==> src/rtl/bsg_axil_pkg.sv <==
// bsg_axil_pkg
//   AXI-Lite response codes and the CSR/FIFO address map. The DPI-side
//   driver uses the same offsets, so keep the two in step.
//   decode_word() classifies a word address (byte address >> 2).
package bsg_axil_pkg;

  localparam logic [1:0] resp_okay_c   = 2'b00;
  localparam logic [1:0] resp_slverr_c = 2'b10;

  // CSR k sits at byte offset 4*k starting from zero.
  localparam logic [31:0] pl2ps_data_addr_c = 32'h100;  // read pops
  localparam logic [31:0] pl2ps_cnt_addr_c  = 32'h104;  // occupancy, read-only
  localparam logic [31:0] ps2pl_data_addr_c = 32'h108;  // write pushes
  localparam logic [31:0] ps2pl_free_addr_c = 32'h10C;  // free slots, read-only

  typedef enum logic [2:0] {
    addr_csr,
    addr_pl2ps_data,
    addr_pl2ps_cnt,
    addr_ps2pl_data,
    addr_ps2pl_free,
    addr_unmapped
  } addr_dec_e;

  function automatic addr_dec_e decode_word(input logic [29:0] word,
                                            input int unsigned num_regs);
    addr_dec_e dec;
    if (word < 30'(num_regs))                    dec = addr_csr;
    else if (word == pl2ps_data_addr_c[31:2])    dec = addr_pl2ps_data;
    else if (word == pl2ps_cnt_addr_c[31:2])     dec = addr_pl2ps_cnt;
    else if (word == ps2pl_data_addr_c[31:2])    dec = addr_ps2pl_data;
    else if (word == ps2pl_free_addr_c[31:2])    dec = addr_ps2pl_free;
    else                                         dec = addr_unmapped;
    return dec;
  endfunction

endpackage

==> src/rtl/bsg_fifo_1r1w_small.sv <==
// bsg_fifo_1r1w_small
//   Small register-based FIFO with a locally tracked element count.
//   Ports: v_i/data_i enqueue (caller guarantees room or a same-cycle
//   dequeue), ready_o = not full, v_o/data_o head, yumi_i dequeues the head,
//   count_o current occupancy. Enqueue and dequeue in one cycle both apply,
//   also when full (the freed head slot is the one being written).
module bsg_fifo_1r1w_small #(
  parameter  int unsigned width_p  = 32,
  parameter  int unsigned els_p    = 4,
  localparam int unsigned ptr_w_lp = (els_p > 1) ? $clog2(els_p) : 1,
  localparam int unsigned cnt_w_lp = $clog2(els_p + 1)
) (
  input  logic                clk_i,
  input  logic                reset_n_i,
  input  logic                v_i,
  input  logic [width_p-1:0]  data_i,
  output logic                ready_o,
  output logic                v_o,
  output logic [width_p-1:0]  data_o,
  input  logic                yumi_i,
  output logic [cnt_w_lp-1:0] count_o
);

  logic [width_p-1:0]  mem_q [els_p];
  logic [width_p-1:0]  mem_d [els_p];
  logic [ptr_w_lp-1:0] rptr_q, rptr_d, wptr_q, wptr_d;
  logic [cnt_w_lp-1:0] count_q, count_d;

  function automatic logic [ptr_w_lp-1:0] ptr_inc(input logic [ptr_w_lp-1:0] p);
    return (p == ptr_w_lp'(els_p - 1)) ? '0 : p + ptr_w_lp'(1);
  endfunction

  assign ready_o = (count_q != cnt_w_lp'(els_p));
  assign v_o     = (count_q != '0);
  assign data_o  = mem_q[rptr_q];
  assign count_o = count_q;

  always_comb begin
    mem_d   = mem_q;
    rptr_d  = rptr_q;
    wptr_d  = wptr_q;
    count_d = count_q;
    if (v_i) begin
      mem_d[wptr_q] = data_i;
      wptr_d        = ptr_inc(wptr_q);
    end
    if (yumi_i) rptr_d = ptr_inc(rptr_q);
    if (v_i && !yumi_i)      count_d = count_q + cnt_w_lp'(1);
    else if (!v_i && yumi_i) count_d = count_q - cnt_w_lp'(1);
  end

  always_ff @(posedge clk_i or negedge reset_n_i) begin
    if (!reset_n_i) begin
      for (int i = 0; i < els_p; i++) mem_q[i] <= '0;
      rptr_q  <= '0;
      wptr_q  <= '0;
      count_q <= '0;
    end else begin
      mem_q   <= mem_d;
      rptr_q  <= rptr_d;
      wptr_q  <= wptr_d;
      count_q <= count_d;
    end
  end

endmodule

==> src/rtl/bsg_axil_csr_fifo_slave.sv <==
// bsg_axil_csr_fifo_slave
//   AXI-Lite slave exposing num_regs_p read/write CSRs plus two FIFOs:
//   PS2PL (AXI writes push, PL side pops with yumi) and PL2PS (PL side
//   enqueues, AXI reads pop). Occupancy / free-slot counts are readable.
//   Ports: AXI-Lite AW/W/B/AR/R channels on aclk_i / aresetn_i,
//   csr_data_o (all CSRs, CSR k in slice k), ps2pl_* and pl2ps_* streams.
module bsg_axil_csr_fifo_slave
  import bsg_axil_pkg::*;
#(
  parameter int unsigned addr_width_p = 10,
  parameter int unsigned data_width_p = 32,
  parameter int unsigned num_regs_p   = 4,
  parameter int unsigned fifo_els_p   = 4
) (
  input  logic                               aclk_i,
  input  logic                               aresetn_i,
  input  logic [addr_width_p-1:0]            awaddr_i,
  input  logic [2:0]                         awprot_i,
  input  logic                               awvalid_i,
  output logic                               awready_o,
  input  logic [data_width_p-1:0]            wdata_i,
  input  logic [data_width_p/8-1:0]          wstrb_i,
  input  logic                               wvalid_i,
  output logic                               wready_o,
  output logic [1:0]                         bresp_o,
  output logic                               bvalid_o,
  input  logic                               bready_i,
  input  logic [addr_width_p-1:0]            araddr_i,
  input  logic [2:0]                         arprot_i,
  input  logic                               arvalid_i,
  output logic                               arready_o,
  output logic [data_width_p-1:0]            rdata_o,
  output logic [1:0]                         rresp_o,
  output logic                               rvalid_o,
  input  logic                               rready_i,
  output logic [num_regs_p*data_width_p-1:0] csr_data_o,
  output logic [data_width_p-1:0]            ps2pl_data_o,
  output logic                               ps2pl_v_o,
  input  logic                               ps2pl_yumi_i,
  input  logic [data_width_p-1:0]            pl2ps_data_i,
  input  logic                               pl2ps_v_i,
  output logic                               pl2ps_ready_o
);

  localparam int unsigned strb_w_lp    = data_width_p / 8;
  localparam int unsigned cnt_w_lp     = $clog2(fifo_els_p + 1);
  localparam int unsigned csr_idx_w_lp = (num_regs_p > 1) ? $clog2(num_regs_p) : 1;

  logic                      aw_held_q, aw_held_d, w_held_q, w_held_d;
  logic [addr_width_p-1:0]   awaddr_q, awaddr_d;
  logic [data_width_p-1:0]   wdata_q, wdata_d;
  logic [strb_w_lp-1:0]      wstrb_q, wstrb_d;
  logic                      bvalid_q, bvalid_d, rvalid_q, rvalid_d;
  logic [1:0]                bresp_q, bresp_d, rresp_q, rresp_d;
  logic [data_width_p-1:0]   rdata_q, rdata_d;
  logic [data_width_p-1:0]   csr_q [num_regs_p];
  logic [data_width_p-1:0]   csr_d [num_regs_p];

  logic [data_width_p-1:0]   wmask;
  logic [29:0]               wr_word, rd_word;
  logic [csr_idx_w_lp-1:0]   wr_idx, rd_idx;
  addr_dec_e                 wr_dec, rd_dec;
  logic                      commit, ar_accept, ps2pl_push, pl2ps_pop;
  logic                      ps2pl_ready, ps2pl_yumi, pl2ps_v;
  logic [data_width_p-1:0]   pl2ps_data;
  logic [cnt_w_lp-1:0]       ps2pl_count, pl2ps_count;
  logic                      unused_prot;

  assign unused_prot = ^{awprot_i, arprot_i};

  assign awready_o = ~aw_held_q;
  assign wready_o  = ~w_held_q;
  assign bvalid_o  = bvalid_q;
  assign bresp_o   = bresp_q;
  assign arready_o = ~rvalid_q;
  assign rvalid_o  = rvalid_q;
  assign rdata_o   = rdata_q;
  assign rresp_o   = rresp_q;

  for (genvar k = 0; k < num_regs_p; k++) begin : g_csr_out
    assign csr_data_o[k*data_width_p +: data_width_p] = csr_q[k];
  end

  for (genvar b = 0; b < strb_w_lp; b++) begin : g_wmask
    assign wmask[8*b +: 8] = {8{wstrb_q[b]}};
  end

  assign wr_word    = 30'(awaddr_q >> 2);
  assign rd_word    = 30'(araddr_i >> 2);
  assign wr_idx     = wr_word[csr_idx_w_lp-1:0];
  assign rd_idx     = rd_word[csr_idx_w_lp-1:0];
  assign wr_dec     = decode_word(wr_word, num_regs_p);
  assign rd_dec     = decode_word(rd_word, num_regs_p);
  assign commit     = aw_held_q & w_held_q & ~bvalid_q;
  assign ar_accept  = arvalid_i & ~rvalid_q;
  assign ps2pl_yumi = ps2pl_yumi_i & ps2pl_v_o;

  // Write side: holding registers, commit, B response.
  always_comb begin
    aw_held_d  = aw_held_q;
    awaddr_d   = awaddr_q;
    w_held_d   = w_held_q;
    wdata_d    = wdata_q;
    wstrb_d    = wstrb_q;
    bvalid_d   = bvalid_q;
    bresp_d    = bresp_q;
    csr_d      = csr_q;
    ps2pl_push = 1'b0;
    if (awvalid_i && !aw_held_q) begin
      aw_held_d = 1'b1;
      awaddr_d  = awaddr_i;
    end
    if (wvalid_i && !w_held_q) begin
      w_held_d = 1'b1;
      wdata_d  = wdata_i;
      wstrb_d  = wstrb_i;
    end
    if (bvalid_q && bready_i) bvalid_d = 1'b0;
    if (commit) begin
      aw_held_d = 1'b0;
      w_held_d  = 1'b0;
      bvalid_d  = 1'b1;
      bresp_d   = resp_slverr_c;
      case (wr_dec)
        addr_csr: begin
          csr_d[wr_idx] = (csr_q[wr_idx] & ~wmask) | (wdata_q & wmask);
          bresp_d       = resp_okay_c;
        end
        // A full FIFO still accepts the push when the PL side pops this cycle.
        addr_ps2pl_data: begin
          if (ps2pl_ready || ps2pl_yumi) begin
            ps2pl_push = 1'b1;
            bresp_d    = resp_okay_c;
          end
        end
        default: ;
      endcase
    end
  end

  // Read side: AR accepted straight into the R registers (one-cycle latency).
  always_comb begin
    rvalid_d  = rvalid_q;
    rdata_d   = rdata_q;
    rresp_d   = rresp_q;
    pl2ps_pop = 1'b0;
    if (rvalid_q && rready_i) rvalid_d = 1'b0;
    if (ar_accept) begin
      rvalid_d = 1'b1;
      rdata_d  = '0;
      rresp_d  = resp_okay_c;
      case (rd_dec)
        addr_csr: rdata_d = csr_q[rd_idx];
        addr_pl2ps_data: begin
          if (pl2ps_v) begin
            rdata_d   = pl2ps_data;
            pl2ps_pop = 1'b1;
          end else begin
            rresp_d = resp_slverr_c;
          end
        end
        addr_pl2ps_cnt:  rdata_d[cnt_w_lp-1:0] = pl2ps_count;
        addr_ps2pl_free: rdata_d[cnt_w_lp-1:0] = cnt_w_lp'(fifo_els_p) - ps2pl_count;
        default:         rresp_d = resp_slverr_c;
      endcase
    end
  end

  always_ff @(posedge aclk_i or negedge aresetn_i) begin
    if (!aresetn_i) begin
      aw_held_q <= 1'b0;
      awaddr_q  <= '0;
      w_held_q  <= 1'b0;
      wdata_q   <= '0;
      wstrb_q   <= '0;
      bvalid_q  <= 1'b0;
      bresp_q   <= resp_okay_c;
      rvalid_q  <= 1'b0;
      rdata_q   <= '0;
      rresp_q   <= resp_okay_c;
      for (int k = 0; k < num_regs_p; k++) csr_q[k] <= '0;
    end else begin
      aw_held_q <= aw_held_d;
      awaddr_q  <= awaddr_d;
      w_held_q  <= w_held_d;
      wdata_q   <= wdata_d;
      wstrb_q   <= wstrb_d;
      bvalid_q  <= bvalid_d;
      bresp_q   <= bresp_d;
      rvalid_q  <= rvalid_d;
      rdata_q   <= rdata_d;
      rresp_q   <= rresp_d;
      csr_q     <= csr_d;
    end
  end

  bsg_fifo_1r1w_small #(.width_p(data_width_p), .els_p(fifo_els_p)) u_ps2pl (
    .clk_i     (aclk_i),
    .reset_n_i (aresetn_i),
    .v_i       (ps2pl_push),
    .data_i    (wdata_q),
    .ready_o   (ps2pl_ready),
    .v_o       (ps2pl_v_o),
    .data_o    (ps2pl_data_o),
    .yumi_i    (ps2pl_yumi),
    .count_o   (ps2pl_count)
  );

  bsg_fifo_1r1w_small #(.width_p(data_width_p), .els_p(fifo_els_p)) u_pl2ps (
    .clk_i     (aclk_i),
    .reset_n_i (aresetn_i),
    .v_i       (pl2ps_v_i & pl2ps_ready_o),
    .data_i    (pl2ps_data_i),
    .ready_o   (pl2ps_ready_o),
    .v_o       (pl2ps_v),
    .data_o    (pl2ps_data),
    .yumi_i    (pl2ps_pop),
    .count_o   (pl2ps_count)
  );

endmodule

==> config.mk <==
export PLATFORM = ihp-sg13g2
export DESIGN_NAME = bsg_axil_csr_fifo_slave
export DESIGN_NICKNAME = d
export VERILOG_FILES = /design/src/rtl/bsg_axil_pkg.sv /design/src/rtl/bsg_fifo_1r1w_small.sv /design/src/rtl/bsg_axil_csr_fifo_slave.sv
export SDC_FILE = /design/constraint.sdc
export NUM_CORES = 1
export LEC_CHECK = 0
export BUFFER_PORTS_ARGS = -buffer_cell sg13g2_buf_2
export CAP_MARGIN = 20
export CORE_ASPECT_RATIO = 0.9
export CORE_MARGIN = 17
export CORE_UTILIZATION = 58
export CTS_CLUSTER_DIAMETER = 100
export DETAILED_ROUTE_END_ITERATION = 10
export PLACE_DENSITY_LB_ADDON = 0.3
export SLEW_MARGIN = 20
export SYNTH_ARGS = -nofsm -noshare
export SYNTH_HDL_FRONTEND = slang
export SYNTH_SLANG_ARGS = --single-unit
==> constraint.sdc <==
create_clock -name aclk_i -period 1.4 [get_ports aclk_i]
set_input_delay 0.21 -clock aclk_i [delete_from_list [all_inputs] [get_ports aclk_i]]
set_output_delay 0.21 -clock aclk_i [all_outputs]
set_load 0.005 [all_outputs]
**Word-level counts from Yosys, hierarchy flattened**

Index checks and enable logic that the tools add are counted.
Widths: inputs -> output; s select.

- Add/sub/neg operators: 9
- Magnitude comparators: 11
- Eq/ne operators: 18
- Muxes and demuxes: 60
- Bitwise gates (word level): 19
- Reductions and logical operators: 30

Operators with widths:

| operator | count |
|---|---|
| $bwmux 128 | 3 |
| $mux 32 | 12 |
| $bmux 32 s2 | 4 |
| $demux 32 s2 | 3 |
| $and 32x32->32 | 2 |
| $eq 8x7->1 const B | 8 |
| $pmux 29 s2 | 1 |
| $mux 3 | 12 |
| $not 32->32 | 1 |
| $or 32x32->32 | 1 |
| $ge 3x3->1 const B | 6 |
| $not 2->3 | 6 |
| $lt 8x3->1 const B | 2 |
| $mux 1 | 16 |
| $mux 2 | 6 |
| $pmux 3 s4 | 1 |
| $reduce_bool 2->1 | 6 |
| $logic_and 1x1->1 | 11 |
| $lt 3x1->1 const B | 3 |
| $add 2x1->2 const B | 4 |
| $eq 2x2->1 const B | 4 |
| $pmux 2 s2 | 2 |
| $add 3x1->3 const B | 2 |
| $eq 3x2->1 const B | 2 |
| 13 further kinds | 29 |

- Register bits: 484
- Input port bits: 103

**Logic depth before layout (Yosys ltp)**

Gate-level depths: netlist of run 1.

- Depth after elaboration: 13
- Mapped depth: 9
- Depth with buffers taken out: 5

**Modules after synthesis**

Synthesis of run 1 repeated with hierarchy kept, for this count alone.

- Cell total of the unflattened synthesis: 1,607
- Area total of the unflattened synthesis: 40,718.7 um^2

By module, submodules not included:

| module | instances | cells an instance | area each (um^2) | sequential area each (um^2) |
|---|---|---|---|---|
| bsg_axil_csr_fifo_slave | 1 | 923 | 19,103.8 | 10,287.6 |
| bsg_fifo_1r1w_small at u_pl2ps | 1 | 342 | 10,817.4 | 6,613.5 |
| bsg_fifo_1r1w_small at u_ps2pl | 1 | 342 | 10,797.5 | 6,613.5 |

**Least setup slack after synthesis of run 1**

Ideal clock, no wire load.

- Kind: flip-flop to flip-flop
- Start: reg awaddr_q[7]
- End: reg u_ps2pl.mem_q[33] (netlist name)
- Setup time: 118 ps
- Data arrival time: 1,160 ps
- Required time: 1,282 ps
- Setup slack: 123 ps
- Cell stages (with the launch flop): 10
- Path buffers: 4
- Clock period less this slack: 1,277 ps
- Cell sequence: dfrbpq_1 -> or4_1 -> buf_4 -> nor4_2 -> and3_1 -> buf_4 -> nand3b_1 -> buf_4 -> buf_16 -> mux2_1

- Cells in the longest elaborated chain, start to end: 9
- Elaborated cells between the ends (all ways): 13
- Those cells by class: order compare: 1; eq/ne: 5; mux: 7

Ends and longest elaborated chain:

| item | RTL line | source |
|---|---|---|
| from (decl) | bsg_axil_csr_fifo_slave.sv:50 | `logic [addr_width_p-1:0] awaddr_q, awaddr_d;` |
| from (signal assigned) | bsg_axil_csr_fifo_slave.sv:184 | `awaddr_q <= awaddr_d;` |
| $eq 8x7->1 | bsg_axil_pkg.sv:32 | `else if (word == ps2pl_free_addr_c[31:2]) dec = addr_ps2pl_free;` |
| $mux 1 | bsg_axil_pkg.sv:32 |  |
| $mux 3 | bsg_axil_pkg.sv:31 | `else if (word == ps2pl_data_addr_c[31:2]) dec = addr_ps2pl_data;` |
| $mux 3 | bsg_axil_pkg.sv:30 | `else if (word == pl2ps_cnt_addr_c[31:2]) dec = addr_pl2ps_cnt;` |
| $mux 3 | bsg_axil_pkg.sv:29 | `else if (word == pl2ps_data_addr_c[31:2]) dec = addr_pl2ps_data;` |
| $mux 3 * | bsg_axil_pkg.sv:28 | `if (word < 30'(num_regs)) dec = addr_csr;` |
| $eq 3x2->1 * | bsg_axil_csr_fifo_slave.sv:124 | `case (wr_dec)` |
| $mux 1 * | bsg_axil_csr_fifo_slave.sv:124 |  |
| $mux 1 * | bsg_axil_csr_fifo_slave.sv:119 | `if (commit) begin` |
| to (signal assigned) | bsg_fifo_1r1w_small.sv:59 | `mem_q <= mem_d;` |
| to (decl) | bsg_fifo_1r1w_small.sv:24 | `logic [width_p-1:0] mem_q [els_p];` |

Every way passes the cells marked *; elsewhere a longest branch is shown, timed or not.
A chain may end at the register's enable or synchronous reset.

**Final worst setup path of run 1**

- Start: reg awaddr_q[7]
- End: reg u_ps2pl.mem_q[31] (netlist name)

Same word-level chain as after synthesis.

==> results of run 1 <==
where the power goes:
group	internal (uW)	total, uW	switching (uW)
logic	5280	8530	3250
registers	23300	25300	1970
clock network	8400	12500	4140
total	37000	46300	9360
final cells by class:
cell class	count	area, um^2
clock buffer	81	3670
fill	2759	21100
inverter	15	81.6
multi-input combinational	956	15000
sequential	480	23500
tie	2	14.5
timing repair buffer	604	6330
flip-flops by register name (all words and copies together) (netlist names):
name and flops:
wdata_q 32, u_ps2pl.mem_q 128, u_ps2pl.wptr_q 2, u_pl2ps.rptr_q 2
u_ps2pl.rptr_q 2, awaddr_q 8, w_held_q 1, u_pl2ps.mem_q 128
rdata_o 32, rresp_o 1, u_ps2pl.count_o 3, bvalid_o 1
aw_held_q 1, wstrb_q 4, bresp_o 1, rvalid_o 1
u_pl2ps.count_o 3, csr_data_o 128, u_pl2ps.wptr_q 2
routing by layer:
metal | track usage [%] | wire [um] | up-vias
Metal4 | 0.435 | 2790 | 4
Metal3 | 18.6 | 36100 | 326
Metal1 | - | - | 7392
Metal5 | 0 | 25 | -
Metal2 | 30.1 | 45500 | 7152
cells by family (layout without fill, tap and decap cells):
| kind of cell | count (synthesis) | after routing |
|---|---|---|
| XOR/XNOR | 12 | 12 |
| multiplexers | 431 | 431 |
| AND/OR/NAND/NOR | 292 | 292 |
| buffers and inverters | 187 | 700 |
| flip-flops | 480 | 480 |
| other | 1 | 2 |
| AO/OA/AOI/OAI | 221 | 221 |
what timing repair did:
action,CTS,global route
setup buffers,4,6
resized for setup,17,66
pin swaps,1,4
hold buffers,1,1
setup endpoints to repair,117,226
hold endpoints to repair,1,1
worst paths after layout:
kind                                   from                 to  depth (start not counted)
worst max-delay path            awaddr_q[7]  u_ps2pl.mem_q[31]                          7
worst min-delay path            wdata_i[27]        wdata_q[27]                          2
worst max register to register  awaddr_q[7]  u_ps2pl.mem_q[31]                          7
worst min register to register  rdata_o[16]        rdata_o[16]                          2
max in group asynchronous         aresetn_i  u_pl2ps.mem_q[46]                          6
min in group asynchronous         aresetn_i        wdata_q[23]                          3
stage by stage:
stage | util (%) | hold WS, ns
floorplan | - | 0.268
global placement | 63.5 | 0.272
detailed placement | 63.5 | 0.274
CTS | 69.0 | 0.000647
global route | 69.8 | 0.0358
finish | 69.8 | 0.0852
cell usage in the layout (no fill, tap or decap), types with 33 or more instances in the layout:
cell type  synthesis  final
buf_1             79    158
mux4_1           128    128
buf_8             23     44
buf_16             9     88
a22oi_1           33     33
buf_4             40     43
a21oi_1           42     41
mux2_1           303    303
dfrbpq_1         480    477
buf_2             21    350
nand2_1          202    201
o21ai_1          141    141
nor2b_1           39     38
==> flow_summary.yaml, run 1 <==
clock_network:
  cts.clk_slew.worst_paths_ns: 0.02
  clk_latency_ns: 0.31
  cts_root_buf: "buf_16"
  clockBufferDepth: 3
  cts_tree: "done"
  cts_buffers: 77
  htree_levels: 4
  cts_num_sinks: 480
synthesis:
  synth_ff_type: "dfrbpq_1"
  synthMuxAreaShare_pct: 25.4
  ys_warn_count: 1
  synth.distinct_cells: 33
  syn_inst: 1624
  syn_avg_cell_area_um2: 25.2
  synth_area_mm2: 0.0409
  synthTopCellsByCount: "480 x dfrbpq_1, 303 x mux2_1, 202 x nand2_1, 141 x o21ai_1, 128 x mux4_1"
  synth_xor_area_share_pct: 0.426
  synth-seq-cells: 480
  yosys.area.top_type: "dfrbpq_1"
  synth_top_cell_area_share_pct: 57.5
  synth_compound_area_share_pct: 5.10
  ys_seq_area_share_pct: 57.5
  synth.most_common_cell: "dfrbpq_1"
  synth_simple_gate_area_share_pct: 5.79
  synth_comb_area_leader: "multiplexers"
  synthTopCellsByArea: "dfrbpq_1 57%, mux2_1 13%, mux4_1 12%, nand2_1 3.6%, o21ai_1 3.1%"
placed_design:
  dp_hpwl_um: 64600
  place_congestion: 0.518
  dp_slack_ns: -0.0160
  post-place-cells: 2046
  port_buffers: 293
  place_area_mm2: 0.0443
global_routing:
  antenna_found_initial: 0
  grt_pass1_wl_um: 124000
  grt_pass1_vias: 15577
  overflow: 0
  grt_start_max_net_pins: 17
  groute.usage.overall_pct: 12.0
die:
  start_util_pct: 58.7
  die_w_um: 314
  nWellTaps: 0
  dieHeight_um: 286
  core_region_area_mm2: 0.0697
  rows: 66
  die_area_mm2: 0.0898
  ios: 306
power_and_ir_drop:
  power.total_uw: 46300
  p_leak_uw: 1.76
  vdd_drop_max_uv: 14300
  p_per_area_mw_per_mm2: 952
timing:
  drv_fanout: 1
  rsz0062_at_grt: "yes"
  fin_worst_skew_ns: 0.00905
  layout_worst_path_cycle_share_pct: 99.8
  slew_viol_final: 0
  final.setup.tns_ns: 0
  setup_ws_ns: 0.00237
  period_needed_ns: 1.40
  max_slew_margin_pct: 89.4
  tightest_slew_ns: 0.267
  hold_viol: 0
  finalSetupViolCount: 0
  max_freq_mhz: 715
run:
  cap_violations: 0
setup_path:
  cp.buffers_inverters: 2
  arrival_ns: 1.59
  end_kind: "register"
  worstPathMaxFanout: 6
  cp-start-kind: "register"
  ff2ff_setup_slack_ns: 0.002
  critical_path_class: "register to register"
  crit_chain: "or4_1, nor4_2, and3_2, nand3_1, buf_8, buf_2, mux2_1"
  critPathSlowestCell: "or4_1"
  crit_family: "simple AND/OR/NAND/NOR gates"
  required_ns: 1.59
  slowest_delay_ns: 0.27
routing:
  wirelength_um: 84400
  vias: 14874
  dr.first_iter.drc_count: 929
  ant_nets: 0
  routedWlPerCell_um: 39.5
  route.detailed.drc: 0
  first_pass_iters: 5
  via_per_inst: 6.96
finish:
  design_area_mm2: 0.0486
  areaGrowthSynthToFinish_pct: 18.9
  drive_above_1_share_pct: 25.2
  antennaDiodeCount: 0
  finalNonFillerCells: 2138
  nets: 2239
run_status:
  status: "finished with violations"
  violations: "max-fanout violations"
hold_path:
  hold_class: "primary input to register"
No activity file was read; power rests on OpenSTA's default activity.
==> inputs of run 2 (changes only) <==
SETUP_SLACK_MARGIN = 0.02   (was default)
==> flow_summary.yaml, run 2 (same netlist as run 1, synthesis figures left out) <==
routing:
  route.detailed.drc: 0
  vias: 14938
  dr.first_iter.drc_count: 965
  ant_nets: 0
  route.metal4.wl_um: 2980
  route.metal3.wl_um: 36300
  wl_metal2_um: 46600
  first_pass_iters: 5
  wirelength_um: 85900
  via_per_inst: 6.97
  routedWlPerCell_um: 40.1
timing:
  period_needed_ns: 1.39
  max_slew_margin_pct: 89.2
  rsz0062_at_grt: "yes"
  finalSetupViolCount: 0
  fin_worst_skew_ns: 0.00781
  drv_fanout: 1
  tightest_slew_ns: 0.272
  final.setup.tns_ns: 0
  layout_worst_path_cycle_share_pct: 99.4
  hold_viol: 0
  slew_viol_final: 0
  max_freq_mhz: 719
  setup_ws_ns: 0.00872
die:
  rows: 66
  die_w_um: 314
  nWellTaps: 0
  die_area_mm2: 0.0898
  core_region_area_mm2: 0.0697
  ios: 306
  dieHeight_um: 286
  start_util_pct: 58.7
global_routing:
  groute.usage.overall_pct: 12.0
  gr-usage-metal2_pct: 30.2
  gr-usage-metal4_pct: 0.435
  grt_pass1_vias: 15590
  overflow: 0
  grt_start_max_net_pins: 17
  grt_pass1_wl_um: 124000
  antenna_found_initial: 0
  grt_busiest_layer: "Metal2"
  use_metal3_pct: 18.6
clock_network:
  cts_num_sinks: 480
  cts_buffers: 77
  clk_latency_ns: 0.31
  cts.clk_slew.worst_paths_ns: 0.02
  cts_root_buf: "buf_16"
  cts_tree: "done"
  htree_levels: 4
  clockBufferDepth: 3
setup_path:
  end_kind: "register"
  critical_path_class: "register to register"
  cp-start-kind: "register"
  rr_startpoint: "awaddr_q[7]"
  arrival_ns: 1.58
  required_ns: 1.59
  worstPathMaxFanout: 6
  reg2reg_depth: 7
  ff2ff_setup_slack_ns: 0.009
  worstReg2RegEnd: "u_ps2pl.mem_q[26]"
power_and_ir_drop:
  p_per_area_mw_per_mm2: 945
  vdd_drop_max_uv: 14100
  p_leak_uw: 1.75
  power.total_uw: 46400
finish:
  layout_commonest_cell: "dfrbpq_1"
  fill_cells: 2704
  antennaDiodeCount: 0
  design_area_mm2: 0.0492
  nets: 2243
  multiInputGateArea_mm2: 0.0150
  seqCellArea_mm2: 0.0235
  drive_above_1_share_pct: 25.6
  areaGrowthSynthToFinish_pct: 20.2
  fin_util_pct: 70.5
  final_cell_mix: "477 x dfrbpq_1, 347 x buf_2, 303 x mux2_1, 197 x nand2_1, 159 x buf_1"
hold_path:
  min_from: "wdata_i[27]"
  hold_end: "wdata_q[27]"
  hold_class: "primary input to register"
  holdPathStages: 2
placed_design:
  place_congestion: 0.518
  port_buffers: 293
  dp_slack_ns: -0.0160
  dp_hpwl_um: 64600
  place_area_mm2: 0.0443
run:
  cap_violations: 0
run_status:
  status: "finished with violations"
  violations: "max-fanout violations"
run 2: cell count changes in the layout (fill, tap and decap cells not counted), sizes merged:
cell  previous run  this run
buf            683       687
run 2: stage by stage:
step | hold WS, ns | cells
floorplan | 0.268 | 1625
global placement | 0.272 | 2044
detailed placement | 0.274 | 2046
CTS | 0.000647 | 2132
global route | 0.0346 | 2142
finish | 0.0851 | 2142
run 2: critical path, cell delays in order (launching register included):
cell and delay [ns]:
dfrbpq_2 0.18, or4_1 0.27, nor4_2 0.10, and3_2 0.19, nand3_1 0.13, buf_8 0.14
buf_4 0.11, mux2_1 0.14
run 2: worst max-delay path by stage:
stage	from	slack (ns)	end
2_1_floorplan	awaddr_q[7]	0.12	u_ps2pl.mem_q[33]
3_3_place_gp	awaddr_q[7]	0.03	u_ps2pl.mem_q[28]
3_5_place_dp	awaddr_q[7]	-0.02	csr_data_o[86]
4_1_cts	u_ps2pl.rptr_q[0]	0.0005	ps2pl_data_o[22]
5_1_grt	awaddr_q[7]	-0.06	u_ps2pl.mem_q[9]
6_report	awaddr_q[7]	0.009	u_ps2pl.mem_q[26]
run 2: where the power goes:
group          switching [uW]  internal [uW]
combinational            3270           5340
clock                    4160           8400
sequential               2000          23300
total                    9430          37000
run 2: area by class of cell:
type	instances	area share, %
tie	2	0.0295
clock buffer	81	7.47
timing repair buffer	608	13.9
multi-input combinational	956	30.6
inverter	15	0.166
sequential	480	47.8
run 2: repair_timing:
action / CTS / global route
setup buffers: 4 / 11
endpoints found under the setup margin: 189 / 249
hold buffers: 1 / 1
gates resized for setup: 29 / 97
endpoints found under the hold margin: 1 / 1
pin swaps: 1 / 10
run 2: layer usage:
metal   vias up  share of wire, %
Metal1     7405                 -
Metal2     7195                54
Metal3      334                42
Metal4        4               3.5
Metal5        -             0.019
==> inputs of run 3 (changes only) <==
ABC_AREA = 1   (was default)
CORE_UTILIZATION = 59   (was 58)
CTS_BUF_LIST = sg13g2_buf_4   (was default)
==> flow_summary.yaml, run 3 <==
routing:
  via_per_inst: 6.69
  first_pass_iters: 5
  routedWlPerCell_um: 33.0
  vias: 22032
  route.detailed.drc: 0
  ant_nets: 0
  wirelength_um: 109000
  dr.first_iter.drc_count: 1609
setup_path:
  cp.buffers_inverters: 3
  required_ns: 1.19
  critical_path_class: "register to output port"
  cp-start-kind: "register"
  end_kind: "output port"
  crit_family: "buffers and inverters"
  slowest_delay_ns: 0.31
  ff2ff_setup_slack_ns: -0.06
  crit_chain: "buf_1, buf_8, a21oi_1, a22oi_1, buf_2"
  worstPathMaxFanout: 7
  critPathSlowestCell: "dfrbpq_2"
  arrival_ns: 1.36
run_status:
  status: "finished with violations"
  violations: "max-fanout violations, negative setup slack"
synthesis:
  synth_comb_area_leader: "simple AND/OR/NAND/NOR gates"
  synth_ff_type: "dfrbpq_1"
  ys_warn_count: 1
  synth_compound_area_share_pct: 16.0
  synthTopCellsByCount: "480 x dfrbpq_1, 465 x nand2_1, 405 x o21ai_1, 212 x a21oi_1, 195 x inv_1"
  synth-seq-cells: 480
  synthTopCellsByArea: "dfrbpq_1 55%, o21ai_1 8.6%, nand2_1 7.9%, a21oi_1 4.5%, nand3_1 3.0%"
  synth_top_cell_area_share_pct: 54.7
  synth.distinct_cells: 29
  syn_avg_cell_area_um2: 16.4
  synth.most_common_cell: "dfrbpq_1"
  synthMuxAreaShare_pct: 1.52
  synth_xor_area_share_pct: 0.405
  synth_area_mm2: 0.0430
  ys_seq_area_share_pct: 54.7
  synth_simple_gate_area_share_pct: 17.3
  yosys.area.top_type: "dfrbpq_1"
  syn_inst: 2616
finish:
  antennaDiodeCount: 0
  design_area_mm2: 0.0515
  drive_above_1_share_pct: 23.8
  layout_commonest_cell: "dfrbpq_1"
  nets: 3394
  areaGrowthSynthToFinish_pct: 19.8
  final_cell_mix: "473 x dfrbpq_1, 425 x nand2_1, 405 x o21ai_1, 394 x buf_2, 217 x buf_1"
  finalNonFillerCells: 3293
timing:
  fin_worst_hold_slack_ns: 0.0687
  layout_worst_path_cycle_share_pct: 112
  drv_fanout: 1
  period_needed_ns: 1.57
  setup_ws_ns: -0.170
  slew_viol_final: 0
  finalSetupViolCount: 34
  max_freq_mhz: 637
  hold_viol: 0
  max_slew_margin_pct: 85.8
  rsz0062_at_grt: "yes"
  final.setup.tns_ns: -3.17
  tightest_slew_ns: 0.357
  fin_worst_skew_ns: 0.0286
clock_network:
  cts.clk_slew.worst_paths_ns: 0.05
  cts_root_buf: "buf_4"
  clk_latency_ns: 0.48
  cts_tree: "done"
  cts_buffers: 77
  htree_levels: 4
  clockBufferDepth: 3
  cts_num_sinks: 480
placed_design:
  place_area_mm2: 0.0464
  place_congestion: 0.547
  dp_hpwl_um: 80600
  port_buffers: 293
  post-place-cells: 3089
global_routing:
  antenna_found_initial: 0
  grt_pass1_vias: 21107
  grt_pass1_wl_um: 156000
  overflow: 0
  grt_start_max_net_pins: 17
  groute.usage.overall_pct: 14.4
die:
  ios: 306
  dieHeight_um: 290
  die_w_um: 318
  core_region_area_mm2: 0.0720
  start_util_pct: 59.7
  rows: 67
  nWellTaps: 0
  die_area_mm2: 0.0924
power_and_ir_drop:
  p_leak_uw: 1.68
  p_per_area_mw_per_mm2: 802
  vdd_drop_max_uv: 21200
hold_path:
  hold_class: "primary input to register"
run:
  cap_violations: 0
## run 3: cell types whose count changed in the layout (fill, tap and decap cells not counted), sizes merged, moves of 139 or more
cell / change
o21ai: +264
a21oi: +169
buf: +139
inv: +189
mux2: -267
nand2: +323
## run 3: metal layers
metal / part of all wire, % / vias to the layer above / wire [um] / track usage [%]
Metal5: 0.21 / - / 230 / 0.0626
Metal4: 8.4 / 22 / 9100 / 1.75
Metal1: - / 10444 / - / -
Metal3: 42 / 1120 / 45700 / 22.3
Metal2: 49 / 10446 / 53700 / 35.0
## run 3: area by class of cell
cell class,count,area (um^2)
clock buffers,81,1180
inverters,204,1160
tie cells,2,14.5
fillers,3113,20500
multi-input cells,1700,15500
repair buffers,826,10100
flip-flops and latches,480,23500
## run 3: power by group
group	total [uW]	switching, uW	internal (uW)
sequential	24600	1550	23100
clock	5250	3110	2140
combinational	11400	6600	4830
total	41300	11300	30000
## run 3: worst min-delay path: stages
cell     delay [ns]
buf_2          0.06
nand2_1        0.14
o21ai_1        0.09
## run 3: kinds of logic (layout without fill, tap and decap cells)
kind of cell,count (synthesis),in the layout
simple gates,918,918
compound gates,734,734
flops,480,480
buf+inv,435,1111
mux,36,36
xor+xnor,12,12
other cells,1,2
## run 3: path summary, 6_finish.rpt
| path | to | depth (start not counted) | startpoint |
|---|---|---|---|
| setup / recovery | ps2pl_data_o[10] | 5 | u_ps2pl.rptr_q[0] |
| hold / removal | aw_held_q | 3 | awvalid_i |
| setup reg to reg | u_ps2pl.mem_q[35] | 10 | awaddr_q[6] |
| hold reg to reg | u_pl2ps.mem_q[83] | 2 | u_pl2ps.mem_q[83] |
| max in group asynchronous | rdata_o[25] | 7 | aresetn_i |
| min in group asynchronous | u_pl2ps.mem_q[43] | 2 | aresetn_i |
## run 3: metrics by stage
step	setup WS [ns]	power [uW]	utilization, %
floorplan	0.261	30100	-
global placement	-0.00155	33700	64.4
detailed placement	-0.0401	34200	64.5
CTS	-0.154	40400	69.3
global route	-0.290	42900	71.5
finish	-0.170	41300	71.5
## run 3: what timing repair did
action / 4_1_cts / 5_1_grt
endpoints found under the setup margin: 39 / 248
setup buffers: 11 / 32
hold buffers: 80 / 1
hold endpoints to repair: 175 / 2
gates resized for setup: 131 / 162
pin swaps: 25 / 38
